## src/rtl/capture_timer.sv

```systemverilog
// Period capture timer: measures Clk cycles between rising edges of Evt and
// hands each period to a consumer through a Valid/Ack capture register.
//
// state   | meaning
// IDLE    | waiting for the first rising edge to start counting
// MEASURE | counting cycles since the last rising edge
module capture_timer #(
    parameter int N = 32
) (
    input  logic         Clk,
    input  logic         Rst,
    input  logic         Pwr_off,
    input  logic         En,
    input  logic         Evt,
    input  logic         Ack,
    output logic [N-1:0] Val,
    output logic         Valid,
    output logic         Ovf,
    output logic         Miss
);

    typedef enum logic {
        IDLE    = 1'b0,
        MEASURE = 1'b1
    } state_t;

    localparam logic [N-1:0] CNT_MAX = '1;

    state_t       state;
    state_t       state_nxt;
    logic         evt_q;
    logic [N-1:0] count;
    logic         sat;
    logic         rise;
    logic         arm;
    logic         capture;
    logic         advance;

    assign rise = Evt & ~evt_q;

    always_ff @(posedge Clk or posedge Rst) begin
        if (Rst) begin
            state <= IDLE;
        end else if (Pwr_off) begin
            state <= IDLE;
        end else begin
            state <= state_nxt;
        end
    end

    always_comb begin
        state_nxt = state;
        if (En && rise && (state == IDLE)) begin
            state_nxt = MEASURE;
        end
    end

    always_comb begin
        arm     = 1'b0;
        capture = 1'b0;
        advance = 1'b0;
        if (En) begin
            case (state)
                IDLE:    arm = rise;
                MEASURE: begin
                    capture = rise;
                    advance = ~rise;
                end
                default: ;
            endcase
        end
    end

    // sat marks a cycle that could not be counted, so a period of exactly
    // CNT_MAX still reports without Ovf.
    always_ff @(posedge Clk or posedge Rst) begin
        if (Rst) begin
            evt_q <= 1'b0;
            count <= '0;
            sat   <= 1'b0;
        end else if (Pwr_off) begin
            evt_q <= 1'b0;
            count <= '0;
            sat   <= 1'b0;
        end else begin
            evt_q <= Evt;
            if (arm || capture) begin
                count <= N'(1);
                sat   <= 1'b0;
            end else if (advance) begin
                if (count == CNT_MAX) begin
                    sat <= 1'b1;
                end else begin
                    count <= count + N'(1);
                end
            end
        end
    end

    // An Ack arriving with a capture frees the register in time to take it.
    always_ff @(posedge Clk or posedge Rst) begin
        if (Rst) begin
            Val   <= '0;
            Ovf   <= 1'b0;
            Valid <= 1'b0;
            Miss  <= 1'b0;
        end else if (Pwr_off) begin
            Val   <= '0;
            Ovf   <= 1'b0;
            Valid <= 1'b0;
            Miss  <= 1'b0;
        end else if (capture) begin
            if (!Valid || Ack) begin
                Val   <= count;
                Ovf   <= sat;
                Valid <= 1'b1;
                Miss  <= 1'b0;
            end else begin
                Miss  <= 1'b1;
            end
        end else if (Ack && Valid) begin
            Valid <= 1'b0;
            Miss  <= 1'b0;
        end
    end

endmodule

```

## config.mk

```make
export PLATFORM = asap7
export DESIGN_NAME = capture_timer
export DESIGN_NICKNAME = d
export VERILOG_FILES = /design/src/rtl/capture_timer.sv
export SDC_FILE = /design/constraint.sdc
export NUM_CORES = 1
export LEC_CHECK = 0
export ABC_AREA = 0
export BUFFER_PORTS_ARGS = -buffer_cell BUFx2_ASAP7_75t_R
export CAP_MARGIN = 30
export CORE_UTILIZATION = 45
export CORNER = TC
export CTS_CLUSTER_DIAMETER = 5
export DETAILED_ROUTE_END_ITERATION = 10
export HOLD_SLACK_MARGIN = 12.0
export MAX_ROUTING_LAYER = M5
export PLACE_DENSITY = 0.63
export SLEW_MARGIN = 25
export SYNTH_ARGS = -nofsm -noshare
export SYNTH_HDL_FRONTEND = slang
export SYNTH_SLANG_ARGS = --single-unit
export TNS_END_PERCENT = 50
```

## constraint.sdc

```tcl
# times in ps, capacitances in fF
create_clock -name Clk -period 380 [get_ports Clk]
set_clock_uncertainty 10 [all_clocks]
set_input_delay 19 -clock Clk [delete_from_list [all_inputs] [get_ports Clk]]
set_output_delay 19 -clock Clk [all_outputs]
set_load 5 [all_outputs]
```

### Word level (Yosys, flattened, before mapping)

Index checks and enable logic that the tools add are counted.

* output and inout port bits: 35
* register bits: 70
* bits of input ports: 6

* multiplexer cells: 30
* eq/ne operators: 3
* bitwise operators: 4
* reductions and logical operators: 16
* $add $sub $neg: 1

Operators by type and width (number)
* 32-bit two-way mux: 7
* 32-bit by 1-bit adder with 32-bit output, second input constant: 1
* 32-bit equality test, second input constant: 1
* 1-bit two-way mux: 23
* 3-bit nonzero test: 3
* 2-bit AND reduction: 4
* 2-bit nonzero test: 3
* 1-bit logical AND: 3
* 3-bit by 2-bit inequality test with 1-bit output, second input constant: 1
* 3-bit inequality test, second input constant: 1
* 1-bit inverter: 3
* 1-bit logical OR: 2
* 1-bit AND: 1
* 1-bit logical NOT: 1

### Longest topological paths before layout

Gate-level depths: netlist of run 1.

* word-level depth: 8
* gate-level depth with buffers: 8
* mapped depth without buffers: 5

### Least setup slack after synthesis of run 1

No wires, ideal clock.

* path kind: register to register
* start point: register count[3]
* end point: register count[29]
* stages on the path, launching flop included: 8
* library setup time: 8.5 ps
* arrival time: 315.7 ps
* path buffers: 2
* required time: 361.5 ps
* path slack: 45.8 ps
* path through: DFFASRHQNx1 OR5x1 BUFx6f OR2x6 BUFx12f OR4x1 OR5x1 OA211x2

* cells in the longest elaborated chain, start to end: 5

Ends and longest elaborated chain
* from (decl): RTL line 32 `logic [N-1:0] count;`
* from (signal assigned): RTL line 94 `count <= count + N'(1);`
* 32-bit by 1-bit adder with 32-bit output: RTL line 94
* 32-bit two-way mux: RTL line 91 `if (count == CNT_MAX) begin`
* 32-bit two-way mux: RTL line 90 `end else if (advance) begin`
* 32-bit two-way mux: RTL line 87 `if (arm || capture) begin`
* 32-bit two-way mux: RTL line 81 `end else if (Pwr_off) begin`

Parallel ways exist; a longest one is shown, timed or not. The select of a mux whose other input is x is not followed.
A chain may end at the register's enable or synchronous reset.

### Worst setup path in the final report of run 1

* start point: register count[13]
* end point: register count[8]

* cells in the longest elaborated chain, start to end: 3

Ends and longest elaborated chain (RTL line)
* 32-bit equality test: 91
* 3-bit inequality test (no line)
* 2-bit AND reduction (no line)

Every way passes these cells.

==> summary.md, run 1 <==
The first global-routing pass estimated 1854 um of wire. The share of total power dissipated in sequential elements is 35.6%. The average vias per placed instance was 6.923; the highest achievable clock rate was 2.865 GHz. The pre-antenna-repair detailed-routing pass consisted of 4 iterations. The iteration-0 DRC count of the detailed router was 110; the number of buffers created by CTS was 9. By area the synthesized netlist is led by DFFASRHQNx1 47%, OA211x2 7.9%, NAND2x1 6.7%. The tools report the yosys synthesis warning count as 1. The fraction of post-synthesis cell area in the top cell type by area is 47.17%. The flow ran to the end, and the final reports show no timing, DRC or antenna violations. The run gives 3825 as the via count of the first global-routing pass.

The critical path class was register to register. Cells with a size suffix above 1 make up 29.52% of the layout. The maximum buffer depth of the clock tree is 2. STA classifies the critical path endpoint as a register. Routed signal wires occupy layers up through M5. The global-route usage over all layers was 10.78%. The area of the die came out at 173.7 um^2. The routed layout has 4202 vias. The tools report the max-slew headroom at the worst pin as 36.47%. The number of different library cells used by synthesis comes to 34. The depth of the most critical reg-to-reg path was 6. Summed over all layers, the routed wires come to 1155 um. For the accumulated negative setup slack, the log shows 0 ps. The flop and latch count out of synthesis works out to 70. Clock latency on the worst-skew pair, taken at its later pin, is 63 ps. Summed over all nets, the switching power comes to 106.5 uW.

The total area inside the core boundary comes to 123.1 um^2. TritonCTS built the clock tree. The path category of the worst min-delay check was input pin to asynchronous set/reset pin. The tools report the antenna diode instance count as 0.

STA puts the critical path data required time at 414 ps. Wire segments on M3 add up to 585 um in the final route. Overall power consumption after layout is estimated at 357.0 uW.

Clock tree synthesis selected as its root buffer the cell BUFx4. Half-perimeter wire length of the detailed placement result: 804 um. Pin placement for this block handled 41 I/O pins. Of all nets on the critical path, the largest fanout is 10. The cell area after technology mapping was 56.25 um^2; the worst setup slack before clock tree synthesis was 34.09 ps. The run gives 52.7% as the share of power burned in the clock network. For this run, design rule violations remaining after detail routing come to 0. Setup violations remaining at the end of the flow were counted as 0. The worst endpoint data arrival time came out at 383 ps.

The combinational fraction of design power is 11.7%. For the gate count after technology mapping, the log shows 395. For the pin with the worst max-slew slack, the measured transition is 203.3 ps. Number of pins exceeding their max-slew limit in the final report: 0.

In this run the core area contains 41 standard-cell rows. The H-tree generated during clock tree synthesis spans 3 levels. After synthesis, the most frequently instantiated cells are 70 x DFFASRHQNx1, 63 x INVx1, 43 x NAND2x1. In this run switching power makes up 29.83% of total power. Detailed routing placed a total of 78 um of wire on M4. Once the floorplan was initialized, standard cells occupied 45.68% of the core.

Setup repair after global routing left no endpoint under its margin. At the end of the flow, the number of nets in the layout was 526. By instance count, the cell type seen most on the critical path is OR4x1. Post-route minimum period: 349.0 ps. The tools report the final hold violation count as 0. The detailed router put a total of 463 um of wire on M2. Cell internal power was estimated by the tool at 250.5 uW. Biggest area consumer among synthesized cells: DFFASRHQNx1. Entering global routing, the biggest net connects 39 pins.

Setup slack on the critical path of the routed design comes to 30.99 ps. After clock tree synthesis, the clock-pin slew on the worst setup and hold paths is 22 ps. The most frequent cell after synthesis was DFFASRHQNx1. The post-route clock period utilization works out to 91.85%. The share of flip-flops with an asynchronous set or reset came out at 100.0%. The tree built by TritonCTS fans out to 70 sinks. The share of synthesized area occupied by flip-flops and latches was 47.17%. For this design, the slowest cell found on the critical path is DFFASRHQNx1. Each instance of the synthesized netlist takes up on average 0.1424 um^2. The die is 13.18 um tall. In this design, the stage delay of the slowest critical-path cell is 75 ps. After detailed routing, the average wire length per cell comes to 1.903 um.

Count of cells resized by post-cts repair: 0. The static leakage came out at 0.05010 uW. Area growth from synthesis to layout: 19.54%. For this run, the leading register cell type out of synthesis is DFFASRHQNx1. Port buffering added 40 buffers. After global routing the overflow that remains totals 0. The max-cap violation count is 0, and the die width is 13.18 um.

Power density relative to cell area: 5309 nW/um^2. The global placer's final weighted congestion is 0.5877, and the remaining antenna violation count after routing is 0. The critical path goes through OR4x1 > OR3x1 > OR4x1 > BUFx3 > AND5x1 > AOI211x1.

IR analysis of the VDD net gives a maximum drop of 3.222 mV. STA classifies the critical path startpoint as a register.
sequential cells by signal, summed over array words and instances, names as in the netlist:
signal,flops
sat,1
state,1
count,32
Valid,1
Ovf,1
Miss,1
evt_q,1
Val,32
cells in the final DEF, fill, tap and decap left out, drive strengths merged:
master,instances
AO32,1
TIEHI,70
OA211,38
OR4,16
AND2,8
AO31,2
AND3,16
AO22,2
XNOR2,1
OR2,9
OAI21,5
AOI211,1
OR3,18
AOI22,4
AO21,6
AO221,10
OA21,6
NOR3,3
NAND2,43
BUF,87
OR5,6
NOR2,18
INV,63
OA31,1
NAND3,2
AND5,3
DFFASRHQN,70
AOI21,2
AND4,14
worst paths after layout:
check                                            from              endpoint  slack (ps)
worst max-delay path            count[13]$_DFFE_PP0P_  count[8]$_DFFE_PP0P_          31
worst min-delay path                              Rst       Ovf$_DFFE_PP0P_          11
worst max register to register  count[13]$_DFFE_PP0P_  count[8]$_DFFE_PP0P_          31
worst min register to register   count[4]$_DFFE_PP0P_  count[4]$_DFFE_PP0P_          54
max in group asynchronous                         Rst   Val[11]$_DFFE_PP0P_         244
min in group Clk                                   En     state$_DFFE_PP0P_          16
through the flow:
stage / hold WS, ps / utilization [%] / cell area [um^2] / std cells
2_1_floorplan: 14.81 / - / 59.27 / 464
3_5_place_dp: 36.75 / 52.06 / 64.11 / 579
5_1_grt: 14.03 / 54.61 / 67.24 / 607
4_1_cts: 14.63 / 54.61 / 67.24 / 607
6_report: 11.22 / 54.61 / 67.24 / 607
3_3_place_gp: 36.26 / 52.06 / 64.11 / 579
metal layers:
metal / up-vias / track usage [%]
M7: - / -
M2: 2401 / 19.38
M1: 1552 / -
M5: 0 / 2.788
M3: 213 / 16.56
M4: 36 / 1.831
M6: 0 / -
power groups by stage:
stage / combinational, uW / clock, uW / sequential (uW)
after floorplan: 30.9 / 0 / 131
after global placement: 39.6 / 0 / 131
after detailed placement: 39.7 / 0 / 131
after CTS: 41.5 / 189 / 127
after global routing: 44.1 / 197 / 127
final: 41.7 / 188 / 127
worst max-delay path: cells and delay by family, from the launching register on:
kind | cells | cell delay, ps
DFF | 1 | 75
AOI/OAI and AO/OA | 1 | 14
and+or+nand+nor | 4 | 190
buffers and inverters | 1 | 38
repair_timing:
action / in CTS / in global routing
hold buffers: 12 / 0
hold endpoints to repair: 52 / 0
setup buffers: 0 / 0
setup endpoints to repair: 0 / 0
final cells by class:
cell class | count | area [um^2]
clock buffers | 16 | 2.260
fillers | 683 | 55.90
inverters | 63 | 2.770
multi-input cells | 235 | 24.65
flip-flops and latches | 70 | 26.54
well taps | 82 | 2.391
tie cells | 70 | 3.062
repair buffers | 71 | 5.570
logic make-up after synthesis:
logic type | Yosys count | share of synthesized area [%]
buf+inv | 89 | 8.917
simple gates | 156 | 26.36
flops | 70 | 47.17
xor+xnor | 1 | 0.2851
compound gates | 78 | 17.19
other cells | 1 | 0.07776
Note: power is estimated with default switching activity, not from simulation.
==> run 2, diff against run 1 <==
Settings changed: CORE_UTILIZATION 45 to 50, PLACE_DENSITY 0.63 to not set, PLACE_DENSITY_LB_ADDON set to 0.3.
==> summary.md, run 2 (synthesis gave the netlist of run 1 again) <==
The run finished with clean final reports. The tools report the max-cap violation count as 0 (unchanged). The average vias per placed instance is 7.036 (+1.6%), and the starting density of the core is 52.07% (+6.4 points).

Die width: 12.61 um (-4.4%). The run gives 1861 um (+0.38%) as the wire length of the first global-routing pass. For the data required time of the critical path, the log shows 416 ps (+2 ps). The critical path class is register to register. The remaining antenna violation count after routing is 0 (unchanged), and the remaining global-route overflow is 0 (unchanged).

The tools report the smallest setup slack after layout as 25.26 ps (-5.724 ps). Category of the worst setup path launch point: a register. Leaving out fill and tap cells, the most frequent cells in the layout are 70 x DFFASRHQNx1, 70 x TIEHIx1, 68 x BUFx2, 62 x INVx1, 43 x NAND2x1. Counting instances, the worst hold path has a depth of 5.

Combinational fraction of design power: 13.9% (+2.2 points). The largest net degree at the start of global routing came out at 38 (-2.6%). The number of buffers inserted to repair setup after CTS was 0 (unchanged). Clock tree synthesis selected as its root buffer the cell BUFx2. The net switching share of the total power is 33.47% (+3.6 points), and the max-slew headroom at the worst pin is 35.96% (-0.51 points).

The number of pins exceeding their max-slew limit in the final report is 0 (unchanged), and the area growth from synthesis to layout is 18.17%. The accumulated negative setup slack was 0 ps (unchanged); the number of cell rows was 38 (-7.3%). The via count of the first global-routing pass is 3862 (+0.97%). The post-route minimum period was 354.7 ps (+5.724 ps); the net switching power figure was 101.4 uW (-4.8%). The cell family contributing the most delay on the critical path is simple AND/OR/NAND/NOR gates. The tools report the static leakage as 0.04866 uW (-2.9%). The worst setup path is captured at a register.

The post-route clock period utilization works out to 93.35% (+1.5 points). The largest stage delay on the critical path works out to 79 ps (+4 ps). For the post-route cell area, the log shows 66.47 um^2 (-1.1%).

The most numerous cell type found on the critical path is OR4x1. The run gives 785.8 um (-2.3%) as the half-perimeter wire length of the detailed placement result. The cell area after placement is 63.70 um^2 (-0.64%), and the top fanout value on the critical path is 12 (+2). The count of cells resized by post-cts repair is 0 (unchanged), and the part of the total power dissipated in sequential elements is 41.8% (+6.2 points). The worst setup slack before clock tree synthesis is 37.86 ps (+3.779 ps), and the worst slack on hold paths is 17.32 ps (+6.101 ps). The post-CTS clock slew at the launch and capture registers of the worst setup and hold paths works out to 34 ps (+12 ps). The antenna diode instance count was 0 (unchanged); the maximum buffer depth of the clock tree was 2 (unchanged). The clock network latency to the later pin of the worst-skew pair came out at 64 ps (+2 ps). The logs give 108.0 um^2 (-12%) for the standard cell core area and 0 (unchanged) for the final hold violation count. The area of the die was 158.9 um^2 (-8.5%).

In this run the worst hold path is classified as input pin to register. The number of remaining DRC errors is 0 (unchanged). For the number of clock sinks, the log shows 70 (unchanged). The iteration-0 DRC count of the detailed router is 207 (+88%), and the depth of the most critical reg-to-reg path is 6 (unchanged). The largest registers in the layout are Val (32), count (32). Worst endpoint data arrival time: 390 ps (+7 ps). The vertical die dimension was 12.61 um (-4.4%). Walking the worst path, the cells encountered are OR4x1 > OR3x1 > OR4x1 > BUFx3 > NAND3x1 > AND3x1. The count of buffer and inverter cells on the critical path was 1 (unchanged); the transition at the pin with the smallest max-transition slack was 204.9 ps (+1.639 ps). For the global-route usage over all layers, the log shows 11.49% (+0.71 points). Routed length per placed instance: 1.861 um (-2.2%). The critical path depth in cells was 6 (unchanged); the power density relative to cell area was 4558 nW/um^2 (-14%). The total detailed-routing wirelength is 1122 um (-2.9%), and the final layout net count is 530 (+0.76%). The share of power burned in the clock network came out at 44.2% (-8.5 points). Setup repair after global routing left no endpoint under its margin. The logs give 4243 (+0.98%) for the total number of vias and 201.5 uW (-20%) for the internal cell power.

The highest ir drop seen on vdd is 1.928 mV (-40%), and the number of buffers inserted by port buffering is 40 (unchanged). The number of H-tree levels is 3 (unchanged). The run gives 41 (unchanged) as the number of top-level pins. The share of final-layout standard cells stronger than drive strength 1 works out to 29.79% (+0.27 points). TritonCTS built the clock tree. The quantity of hold-fixing buffers added after cts is 18 (+6), and the global placer's final weighted congestion is 0.6271 (+6.7%). The logs give 4 (unchanged) for the number of iterations in the first detailed-routing pass and 0 (unchanged) for the setup violation total in the final timing report. Slowest cell on the critical path: DFFASRHQNx1. Number of buffers created by CTS: 9 (unchanged). The run gives 2.819 GHz (-1.6%) as the highest achievable clock rate.
==> run 2: cell types whose count changed in the layout (fill, tap and decap cells not counted) <==
cell and change:
BUFx2 +16, BUFx4 -9, BUFx10 -3, BUFx3 -1
BUFx6f -1
==> run 2: power by group through the flow <==
stage	clock network (uW)	logic (uW)	registers, uW
after floorplan	0	30.9	131
after global placement	0	39.0	131
after detailed placement	0	39.2	131
after CTS	135	42.0	127
after global routing	143	44.7	127
final	134	42.2	127
==> run 2: final timing paths <==
kind / end / start / slack [ps]
max: count[24]$_DFFE_PP0P_ / count[13]$_DFFE_PP0P_ / 25
min: count[11]$_DFFE_PP0P_ / En / 17
max reg2reg: count[24]$_DFFE_PP0P_ / count[13]$_DFFE_PP0P_ / 25
min reg2reg: count[4]$_DFFE_PP0P_ / count[4]$_DFFE_PP0P_ / 52
max in group asynchronous: count[24]$_DFFE_PP0P_ / Rst / 243
min in group asynchronous: count[25]$_DFFE_PP0P_ / Rst / 30
==> run 2: area by class of cell <==
type                       count  area [um^2]
clock buffer                  14        1.458
tap                           76        2.216
inverter                      63        2.770
multi-input combinational    235        24.65
tie                           70        3.062
fill                         577        41.57
timing repair buffer          75        5.774
sequential                    70        26.54
==> run 2: worst reg2reg max path, stage by stage (launching register included) <==
cell	delay, ps
DFFASRHQNx1	79
OR4x1	55
OR3x1	44
OR4x1	59
BUFx3	39
NAND3x1	23
AND3x1	27
==> run 2: metal layers <==
metal / wire, um / global-route usage (%)
M4: 108 / 1.898
M2: 401 / 20.19
M7: 0 / -
M3: 579 / 18.11
M5: 32 / 2.926
M6: 0 / -
==> run 2: stage by stage <==
step	total power, uW	std cells	utilization (%)
2_1_floorplan	162.3	464	-
3_3_place_gp	170.1	571	58.96
3_5_place_dp	170.4	571	58.96
4_1_cts	304.0	603	61.53
5_1_grt	314.2	603	61.53
6_report	303.0	603	61.53
==> run 3, diff against run 2 <==
Settings changed: CELL_PAD_IN_SITES_DETAIL_PLACEMENT set to 1, CELL_PAD_IN_SITES_GLOBAL_PLACEMENT set to 2, CORE_UTILIZATION 50 to 41.
==> summary.md, run 3 (synthesis gave the netlist of run 1 again) <==
The highest achievable clock rate came out at 2.777 GHz (-1.5%). The total number of vias is 4251 (+0.19%). The max-slew headroom at the worst pin is 34.14% (-1.8 points). The iteration-0 DRC count of the detailed router is 99 (-52%). The post-route clock period utilization was 94.77% (+1.4 points). The transition at the pin with the smallest max-transition slack works out to 210.8 ps (+5.829 ps).

The number of top-level pins came out at 41 (unchanged). Number of buffers created by CTS: 9 (unchanged). The global placer's final weighted congestion is 0.6111 (-2.6%), and the average vias per placed instance is 6.845 (-2.7%). In the layout the commonest cells are 70 x DFFASRHQNx1, 70 x TIEHIx1, 62 x INVx1, 57 x BUFx2, 43 x NAND2x1.

The standard cell core area came out at 135.4 um^2 (+25%). Relative to the synthesized area, the layout overhead comes to 20.66%. The min-delay analysis places its worst path in the category input pin to register. The post-CTS clock slew at the launch and capture registers of the worst setup and hold paths works out to 20 ps (-13 ps). Largest net degree at the start of global routing: 38 (unchanged). For the remaining antenna violation count after routing, the log shows 0 (unchanged). The number of remaining DRC errors was 0 (unchanged); the wire length on M3 was 688 um (+19%). The number of buffers inserted to repair setup after CTS came out at 0 (unchanged). Setup repair after global routing left no endpoint under its margin. The tools report the final hold violation count as 0 (unchanged).

The tools report the root buffer cell as BUFx4. The number of pins exceeding their max-slew limit in the final report came out at 0 (unchanged). The run gives 505 um (+26%) as the post-route M2 wirelength.

The maximum buffer depth of the clock tree came out at 2 (unchanged). Among the stages of the critical path, the cell type that occurs most often is OR4x1. The run gives 0 (unchanged) as the count of cells resized by post-cts repair. The half-perimeter wire length of the detailed placement result came out at 915.6 um (+17%). The tools report the amount of wire on M4 after detailed routing as 77 um (-29%). The signal on the critical path passes through OR4x1 > OR3x1 > OR4x1 > BUFx3 > NAND3x1 > AND3x1. Remaining global-route overflow: 0 (unchanged).

The worst setup path is captured at a register. The total detailed-routing wirelength is 1303 um (+16%), and the post-route minimum period is 360.1 ps (+5.393 ps). The logs give 416 ps (about the same) for the data required time of the critical path and 396 ps (+6 ps) for the worst endpoint data arrival time.

The flow ran to the end, and the final reports show no timing, DRC or antenna violations. The global-route usage over all layers came out at 11.36% (-0.13 points). The quantity of hold-fixing buffers added after cts was 15 (-3).

Power density relative to cell area: 4776 nW/um^2 (+4.8%). The share of final-layout standard cells stronger than drive strength 1 is 30.84% (+1.0 points). TritonCTS built the clock tree.

Clock network latency to the later pin of the worst-skew pair: 64 ps (about the same). Setup violation total in the final timing report: 0 (unchanged). The final non-filler cell total was 621 (+3.0%); the number of iterations in the first detailed-routing pass was 4 (unchanged). The number of clock sinks was 70 (unchanged); the worst slack on hold paths was 17.86 ps (+0.5404 ps). The antenna diode instance count is 0 (unchanged).

The logs give 20 ps (-5 ps) for the worst-case register-to-register setup slack and 41.54% (-11 points) for the starting density of the core. The largest registers in the layout are Val (32), count (32). The run gives 3 (unchanged) as the number of H-tree levels. The worst setup path is of the register to register kind.

The via count of the first global-routing pass is 4159 (+7.7%). The worst setup slack before clock tree synthesis came out at 26.96 ps (-10.90 ps). The area of the die was 188.0 um^2 (+18%); the wire length of the first global-routing pass was 2097 um (+13%).

Number of buffers inserted by port buffering: 40 (unchanged). The slowest stage of the critical path belongs to the cell OR4x1. The number of cell rows came out at 43 (+13%). The die width is 13.71 um (+8.8%), and the accumulated negative setup slack is 0 ps (unchanged). After detailed routing, no signal wire sits above M5. Largest stage delay on the critical path: 73 ps (-6 ps).

The top fanout value on the critical path was 11 (-1); the smallest setup slack after layout was 19.87 ps (-5.393 ps). The vertical die dimension came out at 13.71 um (+8.8%). The category of the worst setup path launch point was a register. The sum of internal, switching and leakage power is 324.1 uW (+7.0%), and the cell count after placement is 591 (+3.5%). Routed length per placed instance: 2.098 um (+13%). The tools report the highest ir drop seen on vdd as 1.645 mV (-15%).

The static leakage is 0.05144 uW (+5.7%), and the count of fill cells added during filler insertion is 967 (+68%). The max-cap violation count is 0 (unchanged), and the final layout net count is 538 (+1.5%).
## run 3: changes by cell type in the layout (fill, tap and decap cells not counted), sizes merged
| cell | delta |
|---|---|
| BUF | +8 |
## run 3: layout make-up
cell class	count	area (um^2)	share of cell area, %
flip-flops and latches	70	26.54	39.10
multi-input cells	235	24.65	36.33
repair buffers	83	6.619	9.753
tie cells	70	3.062	4.511
inverters	63	2.770	4.082
well taps	86	2.508	3.695
clock buffers	14	1.720	2.535
## run 3: through the flow
stage | util, % | area (um^2)
floorplan | - | 59.27
global placement | 47.99 | 64.98
detailed placement | 47.99 | 64.98
CTS | 50.06 | 67.80
global route | 50.12 | 67.87
finish | 50.12 | 67.87
## run 3: final timing paths
check                                      start               endpoint  cells after the start
max                        count[12]$_DFFE_PP0P_  count[24]$_DFFE_PP0P_                      6
min                                           En      state$_DFFE_PP0P_                      4
max reg2reg                count[12]$_DFFE_PP0P_  count[24]$_DFFE_PP0P_                      6
min reg2reg                 count[4]$_DFFE_PP0P_   count[4]$_DFFE_PP0P_                      1
max in group asynchronous                    Rst     Val[4]$_DFFE_PP0P_                      6
min in group asynchronous                    Rst    Val[28]$_DFFE_PP0P_                      5
## run 3: critical path, delay by kind of cell, from the launching register on
family	cells	cell delay (ps)
AND/OR/NAND/NOR	5	223
buffers and inverters	1	42
flip-flops	1	67
## run 3: per-layer routing
layer	track usage [%]	vias to the layer above
M7	-	-
M6	-	0
M2	19.10	2446
M1	-	1574
M5	2.477	0
M4	2.331	41
M3	18.48	190
## run 3: power by group
group / internal (uW) / leakage [uW] / switching, uW
logic: 13.2 / 0.0393 / 29.6
registers: 125 / 0.00994 / 1.88
clock network: 82.2 / 0.00217 / 71.8
